File: src/rtl/transmit_shift_stream_if.sv
// rtl/transmit_shift_stream_if.sv - word stream handshake into the transmit shifter
interface transmit_shift_stream_if #(
  parameter int DATA_WIDTH = 8
);
  logic                  in_valid;
  logic [DATA_WIDTH-1:0] in_data;
  logic                  in_last;
  logic                  in_ready;

  modport master (output in_valid, output in_data, output in_last, input in_ready);
  modport slave  (input in_valid, input in_data, input in_last, output in_ready);
endinterface

File: src/rtl/transmit_shift_stream.sv
// rtl/transmit_shift_stream.sv - word-stream to serial shifter with holding register, bit period, eop/underrun
module transmit_shift_stream #(
  parameter int   DATA_WIDTH = 8,
  parameter int   BIT_PERIOD = 1,
  parameter int   LSB_FIRST  = 1,
  parameter logic IDLE_LEVEL = 1'b1
) (
  input  logic                    clk,
  input  logic                    rst,
  transmit_shift_stream_if.slave  in_if,
  input  logic                    abort,
  output logic                    serial_out,
  output logic                    bit_strobe,
  output logic                    tx_active,
  output logic                    eop,
  output logic                    underrun
);
  localparam int DIV_W = (BIT_PERIOD > 1) ? $clog2(BIT_PERIOD) : 1;
  localparam int CNT_W = $clog2(DATA_WIDTH);
  localparam logic [DIV_W-1:0] DIV_LAST = DIV_W'(BIT_PERIOD - 1);
  localparam logic [CNT_W-1:0] CNT_LAST = CNT_W'(DATA_WIDTH - 1);

  typedef enum logic {IDLE, SHIFT} state_e;

  state_e                state_q, state_d;
  logic [DATA_WIDTH-1:0] hold_q, hold_d;
  logic                  hold_last_q, hold_last_d;
  logic                  hold_full_q, hold_full_d;
  logic [DATA_WIDTH-1:0] shreg_q, shreg_d;
  logic                  last_flag_q, last_flag_d;
  logic [DIV_W-1:0]      div_q, div_d;
  logic [CNT_W-1:0]      bitcnt_q, bitcnt_d;
  logic                  eop_q, eop_d;
  logic                  underrun_q, underrun_d;

  logic accept, strobe, word_end, load;

  always_ff @(posedge clk or posedge rst) begin
    if (rst) begin
      state_q     <= IDLE;
      hold_q      <= '0;
      hold_last_q <= 1'b0;
      hold_full_q <= 1'b0;
      shreg_q     <= '0;
      last_flag_q <= 1'b0;
      div_q       <= '0;
      bitcnt_q    <= '0;
      eop_q       <= 1'b0;
      underrun_q  <= 1'b0;
    end else begin
      state_q     <= state_d;
      hold_q      <= hold_d;
      hold_last_q <= hold_last_d;
      hold_full_q <= hold_full_d;
      shreg_q     <= shreg_d;
      last_flag_q <= last_flag_d;
      div_q       <= div_d;
      bitcnt_q    <= bitcnt_d;
      eop_q       <= eop_d;
      underrun_q  <= underrun_d;
    end
  end

  always_comb begin
    state_d     = state_q;
    hold_d      = hold_q;
    hold_last_d = hold_last_q;
    hold_full_d = hold_full_q;
    shreg_d     = shreg_q;
    last_flag_d = last_flag_q;
    div_d       = div_q;
    bitcnt_d    = bitcnt_q;
    eop_d       = 1'b0;
    underrun_d  = 1'b0;
    load        = 1'b0;

    accept   = in_if.in_valid && !hold_full_q;
    strobe   = (state_q == SHIFT) && (div_q == DIV_LAST);
    word_end = strobe && (bitcnt_q == CNT_LAST);

    // accept and load are mutually exclusive: accept needs hold empty, load needs it full
    if (accept) begin
      hold_d      = in_if.in_data;
      hold_last_d = in_if.in_last;
      hold_full_d = 1'b1;
    end

    case (state_q)
      IDLE: load = hold_full_q;
      SHIFT: begin
        if (strobe) begin
          div_d    = '0;
          bitcnt_d = bitcnt_q + 1'b1;
          shreg_d  = (LSB_FIRST != 0) ? {1'b0, shreg_q[DATA_WIDTH-1:1]}
                                      : {shreg_q[DATA_WIDTH-2:0], 1'b0};
          if (word_end) begin
            bitcnt_d = '0;
            if (hold_full_q) begin
              load = 1'b1;
            end else begin
              state_d    = IDLE;
              eop_d      = last_flag_q;
              underrun_d = !last_flag_q;
            end
          end
        end else begin
          div_d = div_q + 1'b1;
        end
      end
      default: state_d = IDLE;
    endcase

    if (load) begin
      state_d     = SHIFT;
      shreg_d     = hold_q;
      last_flag_d = hold_last_q;
      hold_full_d = 1'b0;
      div_d       = '0;
      bitcnt_d    = '0;
    end

    if (abort) begin
      state_d     = IDLE;
      hold_full_d = 1'b0;
      div_d       = '0;
      bitcnt_d    = '0;
      eop_d       = 1'b0;
      underrun_d  = 1'b0;
    end
  end

  assign in_if.in_ready = !hold_full_q;
  assign tx_active      = (state_q == SHIFT);
  assign bit_strobe     = (state_q == SHIFT) && (div_q == DIV_LAST);
  assign serial_out     = (state_q != SHIFT) ? IDLE_LEVEL
                        : (LSB_FIRST != 0)   ? shreg_q[0] : shreg_q[DATA_WIDTH-1];
  assign eop            = eop_q;
  assign underrun       = underrun_q;
endmodule

File: src/flat_wrapper.sv
// flat-port wrapper written by rule: the top's interface ports become plain ports
module transmit_shift_stream_flat 
#(
  parameter int   DATA_WIDTH = 8,
  parameter int   BIT_PERIOD = 1,
  parameter int   LSB_FIRST  = 1,
  parameter logic IDLE_LEVEL = 1'b1
)
  (clk, rst, abort, serial_out, bit_strobe, tx_active, eop, underrun, in_if_in_valid, in_if_in_data, in_if_in_last, in_if_in_ready);
  transmit_shift_stream_if #(.DATA_WIDTH(DATA_WIDTH)) in_if_i ();
  input  logic clk;
  input  logic rst;
  input  logic abort;
  output logic serial_out;
  output logic bit_strobe;
  output logic tx_active;
  output logic eop;
  output logic underrun;
  input wire logic [$bits(in_if_i.in_valid)-1:0] in_if_in_valid;
  input wire logic [$bits(in_if_i.in_data)-1:0] in_if_in_data;
  input wire logic [$bits(in_if_i.in_last)-1:0] in_if_in_last;
  output wire logic [$bits(in_if_i.in_ready)-1:0] in_if_in_ready;
  assign in_if_i.in_valid = in_if_in_valid;
  assign in_if_i.in_data = in_if_in_data;
  assign in_if_i.in_last = in_if_in_last;
  assign in_if_in_ready = in_if_i.in_ready;
  transmit_shift_stream #(.DATA_WIDTH(DATA_WIDTH), .BIT_PERIOD(BIT_PERIOD), .LSB_FIRST(LSB_FIRST), .IDLE_LEVEL(IDLE_LEVEL)) u_core (.clk(clk), .rst(rst), .in_if(in_if_i), .abort(abort), .serial_out(serial_out), .bit_strobe(bit_strobe), .tx_active(tx_active), .eop(eop), .underrun(underrun));
endmodule
File: config.mk
export PLATFORM = ihp-sg13g2
export DESIGN_NAME = transmit_shift_stream_flat
export DESIGN_NICKNAME = d
export VERILOG_FILES = /design/src/rtl/transmit_shift_stream_if.sv /design/src/rtl/transmit_shift_stream.sv /design/src/flat_wrapper.sv
export SDC_FILE = /design/constraint.sdc
export NUM_CORES = 1
export LEC_CHECK = 0
export BUFFER_PORTS_ARGS = -buffer_cell sg13g2_buf_2
export CORE_MARGIN = 17
export CORE_UTILIZATION = 45
export CTS_CLUSTER_SIZE = 4
export DETAILED_ROUTE_END_ITERATION = 10
export GPL_TIMING_DRIVEN = 0
export HOLD_SLACK_MARGIN = 0.08
export PLACE_DENSITY = 0.68
export SYNTH_ARGS = -nofsm -noshare
export SYNTH_HDL_FRONTEND = slang
export SYNTH_SLANG_ARGS = --single-unit
export TNS_END_PERCENT = 10
File: constraint.sdc
create_clock -name clk -period 1.15 [get_ports clk]
set_input_delay 0.23 -clock clk [delete_from_list [all_inputs] [get_ports clk]]
set_output_delay 0.23 -clock clk [all_outputs]
set_load 0.05 [all_outputs]
==> flow_summary.html, run 1 <==
<table>
<tr><th>Metric</th><th>Value</th></tr>
<tr><th colspan="2">Outcome</th></tr>
<tr><td>Result of the run</td><td>finished, final reports clean</td></tr>
<tr><th colspan="2">Placed design</th></tr>
<tr><td>Final GP Congestion</td><td>0.484</td></tr>
<tr><td>Pre-CTS WS</td><td>0.0276 ns</td></tr>
<tr><td>Post-detail-place hpwl</td><td>2330 µm</td></tr>
<tr><td>Port Buffers</td><td>18</td></tr>
<tr><th colspan="2">STA</th></tr>
<tr><td>Max-fanout violation count</td><td>0</td></tr>
<tr><td>Final hold viol count</td><td>0</td></tr>
<tr><td>RSZ-0062 raised after global routing</td><td>yes</td></tr>
<tr><td>Highest Clock Rate</td><td>0.947 GHz</td></tr>
<tr><td>Worst Tran Pin Value</td><td>0.222 ns</td></tr>
<tr><td>Crit path time final</td><td>1.06 ns</td></tr>
<tr><td>Worst slew margin</td><td>91.1%</td></tr>
<tr><td>Total count of max-transition violations in the final report</td><td>0</td></tr>
<tr><td>Ratio of final minimum period to clock period</td><td>91.8%</td></tr>
<tr><td>Number of endpoints failing setup at the final stage</td><td>0</td></tr>
<tr><td>Worst Clk Skew</td><td>0.00975 ns</td></tr>
<tr><td>Post-layout worst setup margin</td><td>0.0943 ns</td></tr>
<tr><th colspan="2">Global route</th></tr>
<tr><td>Global Route Usage Sum</td><td>4.99%</td></tr>
<tr><td>Wire length of the first global-routing pass</td><td>5230 µm</td></tr>
<tr><td>Largest net degree at the start of global routing</td><td>9</td></tr>
<tr><td>Number of antenna violations at the first check in global routing</td><td>0</td></tr>
<tr><td>Vias in the first global route</td><td>867</td></tr>
<tr><td>Remaining Overflow, GRT</td><td>0</td></tr>
<tr><th colspan="2">Drt</th></tr>
<tr><td>Routed Metal4 length</td><td>14 µm</td></tr>
<tr><td>Metal3 wirelength from detailed routing</td><td>1390 µm</td></tr>
<tr><td>Drt first-iter violations</td><td>64</td></tr>
<tr><td>Remaining design rule violation count</td><td>0</td></tr>
<tr><td>First-pass detailed-route iteration total</td><td>3</td></tr>
<tr><td>Number of vias per cell after detailed routing</td><td>5.82</td></tr>
<tr><td>Antenna-violating nets left</td><td>0</td></tr>
<tr><td>Routed WL per cell</td><td>22.2 µm</td></tr>
<tr><td>Detailed-route via count</td><td>791</td></tr>
<tr><td>Final WL</td><td>3020 µm</td></tr>
<tr><td>Sum of routed wire segments on Metal2</td><td>1620 µm</td></tr>
<tr><th colspan="2">Floorplan</th></tr>
<tr><td>Ports</td><td>19</td></tr>
<tr><td>Standard-cell rows</td><td>17</td></tr>
<tr><td>Width of the chip</td><td>100 µm</td></tr>
<tr><td>Area of the die</td><td>0.0101 mm²</td></tr>
<tr><td>Tap cell count</td><td>0</td></tr>
<tr><td>Area of the core region</td><td>0.00423 mm²</td></tr>
<tr><td>Vertical extent of the die</td><td>100 µm</td></tr>
<tr><td>Initial core utilization</td><td>46.9%</td></tr>
<tr><th colspan="2">Clock tree</th></tr>
<tr><td>H-tree levels</td><td>2</td></tr>
<tr><td>Number of hold buffers added after CTS</td><td>0</td></tr>
<tr><td>Worst-skew pair later-pin latency</td><td>0.21 ns</td></tr>
<tr><td>Count of buffers added by post-CTS timing repair for setup</td><td>0</td></tr>
<tr><td>TritonCTS clock tree</td><td>done</td></tr>
<tr><td>Root Driver</td><td>buf_2</td></tr>
<tr><td>Clock transition time at the flip-flop clock pins of the worst setup and hold paths</td><td>0.08 ns</td></tr>
<tr><td>Clock buffer count from CTS</td><td>5</td></tr>
<tr><td>Clock sink count</td><td>26</td></tr>
<tr><td>Buffer levels on the longest clock path</td><td>2</td></tr>
<tr><th colspan="2">Hold path</th></tr>
<tr><td>Hold Crit Class</td><td>primary input to register</td></tr>
<tr><th colspan="2">Flow run</th></tr>
<tr><td>Number of violations of the max-capacitance limit</td><td>0</td></tr>
<tr><th colspan="2">Power and ir drop</th></tr>
<tr><td>Power density of the placed cells</td><td>854 mW/mm²</td></tr>
<tr><td>Max IR drop VDD</td><td>5830 µV</td></tr>
<tr><td>Static power due to leakage</td><td>130 nW</td></tr>
<tr><th colspan="2">Worst setup path</th></tr>
<tr><td>Critical path class</td><td>register to primary output</td></tr>
<tr><td>Critical Path Fanout Max</td><td>8</td></tr>
<tr><td>Critical path arrival</td><td>0.83 ns</td></tr>
<tr><td>Kind of end point of the critical path</td><td>primary output</td></tr>
<tr><td>CP startpoint kind</td><td>register</td></tr>
<tr><td>Required time worst endpoint</td><td>0.92 ns</td></tr>
<tr><th colspan="2">Logic synthesis</th></tr>
<tr><td>Library cell with the largest summed area after synthesis</td><td>dfrbpq_1</td></tr>
<tr><td>Portion of the post-synthesis area used by sequential elements</td><td>64.2%</td></tr>
<tr><td>Number of standard cells after synthesis</td><td>105</td></tr>
<tr><td>Top cell type's share of synthesized area</td><td>64.2%</td></tr>
<tr><td>Avg Synthesized Cell Area</td><td>18.9 µm²</td></tr>
<tr><td>Leading post-synthesis cells by cell area</td><td>dfrbpq_1 64%, o21ai_1 8.2%, a22oi_1 4.4%, nand2_1 4.0%, inv_1 3.6%</td></tr>
<tr><td>Synth Net Count</td><td>118</td></tr>
<tr><td>Yosys reg bits</td><td>26</td></tr>
<tr><td>Count of warnings emitted by yosys</td><td>1</td></tr>
<tr><td>Synth unique cells</td><td>22</td></tr>
<tr><td>Post-synthesis instance area</td><td>0.00198 mm²</td></tr>
<tr><th colspan="2">Cells and area</th></tr>
<tr><td>Leading cell type in the layout, fill and taps excluded</td><td>buf_2</td></tr>
<tr><td>FF/Latch Area</td><td>0.00128 mm²</td></tr>
<tr><td>Final layout net count</td><td>149</td></tr>
<tr><td>Highest-count cells in the layout ignoring fill and taps</td><td>29 x buf_2, 25 x dfrbpq_1, 18 x o21ai_1, 15 x inv_1, 11 x nand2_1</td></tr>
<tr><td>Layout overhead on the synthesized area</td><td>13.5%</td></tr>
<tr><td>Filler cells</td><td>255</td></tr>
<tr><td>Count of inserted antenna diode cells</td><td>0</td></tr>
<tr><td>Final core utilization</td><td>53.3%</td></tr>
<tr><td>Multi-input logic area</td><td>602 µm²</td></tr>
<tr><td>Fraction of final layout cells sized beyond drive strength 1</td><td>24.3%</td></tr>
</table>
-- Yosys cell counts --
cell,n
nand3_1,1
xnor2_1,1
nor3_1,2
and2_2,1
nand2b_2,1
buf_2,4
nor2_1,3
nor2b_1,3
inv_1,13
o21ai_1,18
nand2b_1,1
xor2_1,1
nor4_1,2
nand4_1,1
a21oi_1,1
dfrbpq_1,26
mux2_1,2
nand3b_1,2
nand2_1,11
nand2_2,1
a22oi_1,8
and2_1,2
-- path summary, 6_finish.rpt --
check / slack, ns / end / cells after the start / from
setup / recovery: 0.09 / bit_strobe / 3 / u_core.tx_active
hold / removal: 0.18 / u_core.hold_q[4] / 3 / in_if_in_data[4]
setup reg to reg: 0.11 / u_core.hold_q[6] / 8 / u_core.hold_full_q
hold reg to reg: 0.30 / u_core.shreg_q[7] / 2 / u_core.shreg_q[7]
max in group asynchronous: 0.38 / u_core.hold_q[1] / 4 / rst
min in group asynchronous: 0.40 / u_core.shreg_q[3] / 3 / rst
-- final cells by class --
class / count / share of cell area, %
plain buffers: 4 / 1.61
clock buffers: 5 / 2.01
clock inverters: 2 / 0.483
inverters: 13 / 3.14
multi-input cells: 62 / 26.8
flip-flops and latches: 26 / 56.6
repair buffers: 24 / 9.35
-- per-layer routing --
| metal | vias up | share of wire, % | global-route usage (%) |
|---|---|---|---|
| Metal1 | 434 | - | - |
| Metal2 | 353 | 54 | 12.7 |
| Metal4 | 0 | 0.46 | 0 |
| Metal3 | 4 | 46 | 7.88 |
| Metal5 | - | 0 | 0 |
-- worst max-delay path, stage by stage, from the launching register on --
cell and delay, ns:
dfrbpq_1 0.28, nand2_1 0.10, inv_1 0.08, buf_2 0.16
-- through the flow --
step,instance area (µm²),hold WS (ns),cells,total power [mW],TNS [ns]
after floorplan,1980,0.237,105,1.60,0
after global placement,2150,0.266,123,1.66,0
after detailed placement,2190,0.277,129,1.67,0
after CTS,2250,0.166,136,1.94,0
after global routing,2250,0.151,136,2.01,-0.00818
final,2250,0.178,136,1.92,0
-- where the power goes --
| group | total (mW) | internal (mW) | switching, mW |
|---|---|---|---|
| sequential | 1.43 | 1.39 | 0.0442 |
| clock | 0.278 | 0.0929 | 0.185 |
| combinational | 0.211 | 0.0896 | 0.121 |
| total | 1.92 | 1.57 | 0.351 |
-- state kept, by name, indices dropped and copies added, names as in the netlist --
name / flops
u_core.shreg_q: 8
u_core.hold_last_q: 1
u_core.tx_active: 1
u_core.div_q: 1
u_core.hold_full_q: 1
u_core.bitcnt_q: 3
u_core.last_flag_q: 1
u_core.underrun: 1
u_core.hold_q: 8
u_core.eop: 1
-- logic make-up (layout without fill, tap and decap cells) --
group	count (synthesis)	in the layout	share of synthesized area, %
AND/OR/NAND/NOR	31	31	14.0
AO/OA/AOI/OAI	27	27	13.1
flip-flops	26	26	64.2
buffers and inverters	17	48	5.40
XOR/XNOR	2	2	1.46
multiplexers	2	2	1.83
-- repair_timing --
action,in CTS,in global routing
hold endpoints to repair,0,0
setup endpoints to repair,0,12
resized for setup,0,3
Note: power is estimated with default switching activity, not from simulation.
==> run 2, diff against run 1 <==
RECOVER_POWER = 100   (was not set)
==> run 2 against run 1 <==
- wire length increased by 0.17%
- largest power group unchanged
- sequential share of layout area increased by 0.28 points
- utilization decreased by 0.26 points
==> flow_summary.html, run 2 (same netlist as run 1, synthesis figures left out) <==
<table>
<tr><th>Metric</th><th>Value</th></tr>
<tr><th colspan="2">Clock tree</th></tr>
<tr><td>Count of buffers added by post-CTS timing repair for setup</td><td>0</td></tr>
<tr><td>Clock buffer count from CTS</td><td>5</td></tr>
<tr><td>H-tree levels</td><td>2</td></tr>
<tr><td>Clock sink count</td><td>26</td></tr>
<tr><td>Buffer levels on the longest clock path</td><td>2</td></tr>
<tr><td>Clock transition time at the flip-flop clock pins of the worst setup and hold paths</td><td>0.07 ns</td></tr>
<tr><td>Worst-skew pair later-pin latency</td><td>0.21 ns</td></tr>
<tr><td>TritonCTS clock tree</td><td>done</td></tr>
<tr><td>Number of hold buffers added after CTS</td><td>0</td></tr>
<tr><td>Root Driver</td><td>buf_2</td></tr>
<tr><th colspan="2">Floorplan</th></tr>
<tr><td>Standard-cell rows</td><td>17</td></tr>
<tr><td>Width of the chip</td><td>100 µm</td></tr>
<tr><td>Tap cell count</td><td>0</td></tr>
<tr><td>Vertical extent of the die</td><td>100 µm</td></tr>
<tr><td>Ports</td><td>19</td></tr>
<tr><td>Area of the core region</td><td>0.00423 mm²</td></tr>
<tr><td>Area of the die</td><td>0.0101 mm²</td></tr>
<tr><td>Initial core utilization</td><td>46.9%</td></tr>
<tr><th colspan="2">Placed design</th></tr>
<tr><td>Post-detail-place hpwl</td><td>2330 µm</td></tr>
<tr><td>Area of placed instances</td><td>0.00219 mm²</td></tr>
<tr><td>Pre-CTS WS</td><td>0.0276 ns</td></tr>
<tr><td>Port Buffers</td><td>18</td></tr>
<tr><td>Final GP Congestion</td><td>0.484</td></tr>
<tr><th colspan="2">STA</th></tr>
<tr><td>Final hold viol count</td><td>0</td></tr>
<tr><td>Worst Tran Pin Value</td><td>0.226 ns</td></tr>
<tr><td>Ratio of final minimum period to clock period</td><td>92.8%</td></tr>
<tr><td>Post-layout worst setup margin</td><td>0.0827 ns</td></tr>
<tr><td>Number of endpoints failing setup at the final stage</td><td>0</td></tr>
<tr><td>Total count of max-transition violations in the final report</td><td>0</td></tr>
<tr><td>Highest Clock Rate</td><td>0.937 GHz</td></tr>
<tr><td>Worst slew margin</td><td>91.0%</td></tr>
<tr><td>Max-fanout violation count</td><td>0</td></tr>
<tr><td>Hold WS</td><td>0.179 ns</td></tr>
<tr><td>RSZ-0062 raised after global routing</td><td>yes</td></tr>
<tr><td>Crit path time final</td><td>1.07 ns</td></tr>
<tr><td>Worst Clk Skew</td><td>0.0110 ns</td></tr>
<tr><th colspan="2">Global route</th></tr>
<tr><td>Vias in the first global route</td><td>867</td></tr>
<tr><td>Remaining Overflow, GRT</td><td>0</td></tr>
<tr><td>Wire length of the first global-routing pass</td><td>5230 µm</td></tr>
<tr><td>Global Route Usage Sum</td><td>4.99%</td></tr>
<tr><td>Largest net degree at the start of global routing</td><td>9</td></tr>
<tr><td>Number of antenna violations at the first check in global routing</td><td>0</td></tr>
<tr><th colspan="2">Cells and area</th></tr>
<tr><td>Fraction of final layout cells sized beyond drive strength 1</td><td>19.9%</td></tr>
<tr><td>Largest registers ranked by flip-flop count</td><td>u_core.hold_q x8, u_core.shreg_q x8, u_core.bitcnt_q x3</td></tr>
<tr><td>Count of inserted antenna diode cells</td><td>0</td></tr>
<tr><td>Layout overhead on the synthesized area</td><td>13.0%</td></tr>
<tr><td>Area of all placed cells without fillers</td><td>0.00224 mm²</td></tr>
<tr><td>Highest-count cells in the layout ignoring fill and taps</td><td>25 x dfrbpq_1, 23 x buf_2, 18 x o21ai_1, 15 x inv_1, 11 x nand2_1</td></tr>
<tr><td>Final layout net count</td><td>149</td></tr>
<tr><td>Leading cell type in the layout, fill and taps excluded</td><td>dfrbpq_1</td></tr>
<tr><td>Filler cells</td><td>256</td></tr>
<tr><th colspan="2">Drt</th></tr>
<tr><td>Final WL</td><td>3020 µm</td></tr>
<tr><td>Number of vias per cell after detailed routing</td><td>5.81</td></tr>
<tr><td>Drt first-iter violations</td><td>63</td></tr>
<tr><td>Antenna-violating nets left</td><td>0</td></tr>
<tr><td>Detailed-route via count</td><td>790</td></tr>
<tr><td>Routed WL per cell</td><td>22.2 µm</td></tr>
<tr><td>First-pass detailed-route iteration total</td><td>4</td></tr>
<tr><td>Remaining design rule violation count</td><td>0</td></tr>
<tr><th colspan="2">Worst setup path</th></tr>
<tr><td>Critical Path Fanout Max</td><td>8</td></tr>
<tr><td>Cell Chain, Critical Path</td><td>buf_1 -&gt; buf_2 -&gt; nor2b_1 -&gt; buf_2 -&gt; buf_1 -&gt; buf_2 -&gt; nand2_1 -&gt; o21ai_1</td></tr>
<tr><td>Critical path class</td><td>register to register</td></tr>
<tr><td>Required time worst endpoint</td><td>1.23 ns</td></tr>
<tr><td>Master of the slowest instance on the critical path</td><td>dfrbpq_1</td></tr>
<tr><td>CP startpoint kind</td><td>register</td></tr>
<tr><td>Most repeated library cell on the critical path</td><td>buf_2</td></tr>
<tr><td>Kind of end point of the critical path</td><td>register</td></tr>
<tr><td>Critical path arrival</td><td>1.14 ns</td></tr>
<tr><td>Critical Path Max Stage Delay</td><td>0.18 ns</td></tr>
<tr><th colspan="2">Outcome</th></tr>
<tr><td>Result of the run</td><td>finished, final reports clean</td></tr>
<tr><th colspan="2">Power and ir drop</th></tr>
<tr><td>Static power due to leakage</td><td>130 nW</td></tr>
<tr><td>Power density of the placed cells</td><td>857 mW/mm²</td></tr>
<tr><td>Max IR drop VDD</td><td>5830 µV</td></tr>
<tr><td>Pwr Total</td><td>1.92 mW</td></tr>
<tr><th colspan="2">Hold path</th></tr>
<tr><td>Hold Crit Class</td><td>primary input to register</td></tr>
<tr><th colspan="2">Flow run</th></tr>
<tr><td>Number of violations of the max-capacitance limit</td><td>0</td></tr>
</table>
[run 2: changes by cell type in the layout (fill, tap and decap cells not counted)]
cell   delta
buf_1     +6
buf_2     -6
[run 2: timing repair]
item | in CTS | in global routing
endpoints found under the setup margin | 0 | 12
hold endpoints to repair | 0 | 0
gates resized for setup | 0 | 3
[run 2: power breakdown]
part           internal, mW  total (mW)  switching, mW
combinational        0.0869       0.208          0.121
sequential             1.39        1.43         0.0440
clock                0.0929       0.279          0.186
[run 2: final timing paths]
check | from | to | slack (ns) | cells after the start
max in group asynchronous | rst | u_core.hold_q[1] | 0.37 | 4
worst max register to register | u_core.hold_full_q | u_core.hold_q[6] | 0.08 | 8
worst max-delay path | u_core.hold_full_q | u_core.hold_q[6] | 0.08 | 8
min in group asynchronous | rst | u_core.shreg_q[3] | 0.40 | 3
worst min-delay path | in_if_in_data[2] | u_core.hold_q[2] | 0.18 | 3
worst min register to register | u_core.shreg_q[7] | u_core.shreg_q[7] | 0.30 | 2
[run 2: through the flow]
| stage | utilization, % | setup TNS (ns) | cells |
|---|---|---|---|
| CTS | 53.2 | 0 | 136 |
| finish | 53.0 | 0 | 136 |
| global route | 53.0 | -0.0122 | 136 |
| global placement | 50.8 | 0 | 123 |
| detailed placement | 51.8 | 0 | 129 |
| floorplan | - | 0 | 105 |
[run 2: critical path: cells and delay by family, from the launching register on]
family	cells	cell delay [ns]
AND/OR/NAND/NOR	2	0.15
buffers and inverters	5	0.58
AO/OA/AOI/OAI	1	0.04
flip-flops	1	0.18
[run 2: final cells by class]
cell class	count	area, µm²	share of cell area (%)
buffer	4	32.7	1.46
clock buffer	5	45.4	2.02
clock inverter	2	10.9	0.486
inverter	13	70.8	3.16
multi-input combinational	62	602	26.9
sequential	26	1280	56.9
timing repair buffer	24	203	9.07
[run 2: metal layers]
metal	vias up	share of wire (%)	track usage, %	wire length, µm
Metal4	0	0.69	0	21
Metal3	5	45	7.88	1370
Metal5	-	0	0	0
Metal2	351	54	12.7	1630
Metal1	434	-	-	-
==> run 3, diff against run 2 <==
REMOVE_ABC_BUFFERS = 1   (was not set)
==> run 3 against run 2 <==
- clock power is essentially flat
- critical path depth shrank 5
- worst setup slack gained 0.023 ns
- clock skew shrank 0.0014 ns
- maximum frequency grew 2.2%
- utilization shrank 0.39 points
- highest routed layer unchanged
==> flow_summary.html, run 3 (same netlist as run 1, synthesis figures left out) <==
<table>
<tr><th>Metric</th><th>Value</th></tr>
<tr><th colspan="2">Drt</th></tr>
<tr><td>First-pass detailed-route iteration total</td><td>4</td></tr>
<tr><td>Final WL</td><td>3080 µm</td></tr>
<tr><td>Detailed-route via count</td><td>804</td></tr>
<tr><td>Number of vias per cell after detailed routing</td><td>6.00</td></tr>
<tr><td>Highest signal layer in the routed design</td><td>Metal4</td></tr>
<tr><td>Antenna-violating nets left</td><td>0</td></tr>
<tr><td>Routed WL per cell</td><td>23.0 µm</td></tr>
<tr><td>Sum of routed wire segments on Metal2</td><td>1750 µm</td></tr>
<tr><td>Routed Metal4 length</td><td>85 µm</td></tr>
<tr><td>Remaining design rule violation count</td><td>0</td></tr>
<tr><td>Metal3 wirelength from detailed routing</td><td>1240 µm</td></tr>
<tr><td>Drt first-iter violations</td><td>50</td></tr>
<tr><th colspan="2">STA</th></tr>
<tr><td>Number of endpoints failing setup at the final stage</td><td>0</td></tr>
<tr><td>Total count of max-transition violations in the final report</td><td>0</td></tr>
<tr><td>Max-fanout violation count</td><td>0</td></tr>
<tr><td>Final hold viol count</td><td>0</td></tr>
<tr><td>Fin Setup TNS</td><td>0 ns</td></tr>
<tr><td>Worst Tran Pin Value</td><td>0.236 ns</td></tr>
<tr><td>Crit path time final</td><td>1.04 ns</td></tr>
<tr><td>Worst slew margin</td><td>90.6%</td></tr>
<tr><td>Ratio of final minimum period to clock period</td><td>90.8%</td></tr>
<tr><td>Worst Clk Skew</td><td>0.00957 ns</td></tr>
<tr><td>RSZ-0062 raised after global routing</td><td>yes</td></tr>
<tr><td>Highest Clock Rate</td><td>0.957 GHz</td></tr>
<tr><th colspan="2">Clock tree</th></tr>
<tr><td>Buffer levels on the longest clock path</td><td>2</td></tr>
<tr><td>TritonCTS clock tree</td><td>done</td></tr>
<tr><td>Number of hold buffers added after CTS</td><td>0</td></tr>
<tr><td>Count of buffers added by post-CTS timing repair for setup</td><td>0</td></tr>
<tr><td>Clock buffer count from CTS</td><td>5</td></tr>
<tr><td>Root Driver</td><td>buf_2</td></tr>
<tr><td>Clock sink count</td><td>26</td></tr>
<tr><td>H-tree levels</td><td>2</td></tr>
<tr><td>Worst-skew pair later-pin latency</td><td>0.21 ns</td></tr>
<tr><td>Clock transition time at the flip-flop clock pins of the worst setup and hold paths</td><td>0.07 ns</td></tr>
<tr><th colspan="2">Global route</th></tr>
<tr><td>Wire length of the first global-routing pass</td><td>5080 µm</td></tr>
<tr><td>Global Route Usage Sum</td><td>4.83%</td></tr>
<tr><td>Largest net degree at the start of global routing</td><td>9</td></tr>
<tr><td>Vias in the first global route</td><td>852</td></tr>
<tr><td>Number of antenna violations at the first check in global routing</td><td>0</td></tr>
<tr><td>Remaining Overflow, GRT</td><td>0</td></tr>
<tr><th colspan="2">Floorplan</th></tr>
<tr><td>Area of the die</td><td>0.0101 mm²</td></tr>
<tr><td>Vertical extent of the die</td><td>100 µm</td></tr>
<tr><td>Tap cell count</td><td>0</td></tr>
<tr><td>Ports</td><td>19</td></tr>
<tr><td>Area of the core region</td><td>0.00423 mm²</td></tr>
<tr><td>Initial core utilization</td><td>46.9%</td></tr>
<tr><td>Standard-cell rows</td><td>17</td></tr>
<tr><td>Width of the chip</td><td>100 µm</td></tr>
<tr><th colspan="2">Placed design</th></tr>
<tr><td>Post-detail-place hpwl</td><td>2330 µm</td></tr>
<tr><td>Port Buffers</td><td>18</td></tr>
<tr><td>Number of cells after detailed placement</td><td>127</td></tr>
<tr><td>Final GP Congestion</td><td>0.469</td></tr>
<tr><th colspan="2">Power and ir drop</th></tr>
<tr><td>Power density of the placed cells</td><td>864 mW/mm²</td></tr>
<tr><td>Pwr Total</td><td>1.92 mW</td></tr>
<tr><td>Static power due to leakage</td><td>137 nW</td></tr>
<tr><td>Max IR drop VDD</td><td>6030 µV</td></tr>
<tr><th colspan="2">Cells and area</th></tr>
<tr><td>Final layout net count</td><td>147</td></tr>
<tr><td>Layout overhead on the synthesized area</td><td>12.2%</td></tr>
<tr><td>Count of inserted antenna diode cells</td><td>0</td></tr>
<tr><td>Final core utilization</td><td>52.6%</td></tr>
<tr><td>Fraction of final layout cells sized beyond drive strength 1</td><td>18.7%</td></tr>
<tr><td>Leading cell type in the layout, fill and taps excluded</td><td>dfrbpq_1</td></tr>
<tr><td>Highest-count cells in the layout ignoring fill and taps</td><td>26 x dfrbpq_1, 21 x buf_2, 18 x o21ai_1, 15 x inv_1, 11 x nand2_1</td></tr>
<tr><td>Final cell count without fillers</td><td>134</td></tr>
<tr><td>Largest registers ranked by flip-flop count</td><td>u_core.hold_q x8, u_core.shreg_q x8, u_core.bitcnt_q x3</td></tr>
<tr><th colspan="2">Worst setup path</th></tr>
<tr><td>Required time worst endpoint</td><td>0.92 ns</td></tr>
<tr><td>Critical Path Max Stage Delay</td><td>0.27 ns</td></tr>
<tr><td>Critical Path Fanout Max</td><td>8</td></tr>
<tr><td>Cell Chain, Critical Path</td><td>nand2_1 -&gt; inv_1 -&gt; buf_2</td></tr>
<tr><td>Buffering stage count on the worst path with inverters included</td><td>2</td></tr>
<tr><td>Kind of end point of the critical path</td><td>primary output</td></tr>
<tr><td>Critical path arrival</td><td>0.81 ns</td></tr>
<tr><td>Crit-path leading delay family</td><td>flip-flops</td></tr>
<tr><td>Master of the slowest instance on the critical path</td><td>dfrbpq_1</td></tr>
<tr><td>CP startpoint kind</td><td>register</td></tr>
<tr><td>Critical path class</td><td>register to primary output</td></tr>
<tr><th colspan="2">Flow run</th></tr>
<tr><td>Number of violations of the max-capacitance limit</td><td>0</td></tr>
<tr><th colspan="2">Outcome</th></tr>
<tr><td>Result of the run</td><td>finished, final reports clean</td></tr>
<tr><th colspan="2">Hold path</th></tr>
<tr><td>Hold Crit Class</td><td>primary input to register</td></tr>
</table>
==> run 3: timing repair <==
item	in CTS	in global routing
resized for setup	2	1
hold endpoints to repair	0	0
setup endpoints to repair	5	3
==> run 3: power breakdown <==
group	total, mW	switching [mW]	internal [mW]
logic	0.207	0.123	0.0842
registers	1.43	0.0434	1.39
clock network	0.281	0.188	0.0929
==> run 3: final timing paths <==
kind                       cells after the start          startpoint            endpoint  slack (ns)
setup / recovery                               3    u_core.tx_active          bit_strobe        0.11
hold / removal                                 3    in_if_in_data[1]    u_core.hold_q[1]        0.18
setup reg to reg                               4  u_core.bitcnt_q[2]  u_core.last_flag_q        0.11
hold reg to reg                                1  u_core.last_flag_q     u_core.underrun        0.27
max in group asynchronous                      4                 rst          u_core.eop        0.51
min in group asynchronous                      4                 rst  u_core.bitcnt_q[1]        0.49
==> run 3: stage by stage <==
step	hold slack (ns)	worst slack, ns	cell area [µm²]
6_report	0.175	0.105	2220
5_1_grt	0.145	-0.00341	2220
4_1_cts	0.172	0.0581	2230
3_5_place_dp	0.258	-0.0412	2170
3_3_place_gp	0.249	-0.0386	2110
2_1_floorplan	0.237	0.0285	1950
==> run 3: worst reg2reg max path, stage delays in order, from the launching register on <==
cell,delay [ns]
dfrbpq_1,0.25
nand3_1,0.13
o21ai_1,0.21
and2_2,0.18
mux2_1,0.16
==> run 3: area by class of cell <==
| type | count | area (µm²) |
|---|---|---|
| Clock inverter | 2 | 10.9 |
| Clock buffer | 5 | 45.4 |
| Sequential cell | 26 | 1270 |
| Multi-Input combinational cell | 62 | 606 |
| Fill cell | 234 | 2000 |
| Inverter | 13 | 70.8 |
| Timing Repair Buffer | 26 | 218 |
==> run 3: per-layer routing <==
| metal | track usage (%) | vias to the layer above |
|---|---|---|
| Metal4 | 0 | 0 |
| Metal1 | - | 431 |
| Metal3 | 6.90 | 21 |
| Metal2 | 13.2 | 352 |
| Metal5 | 0 | - |
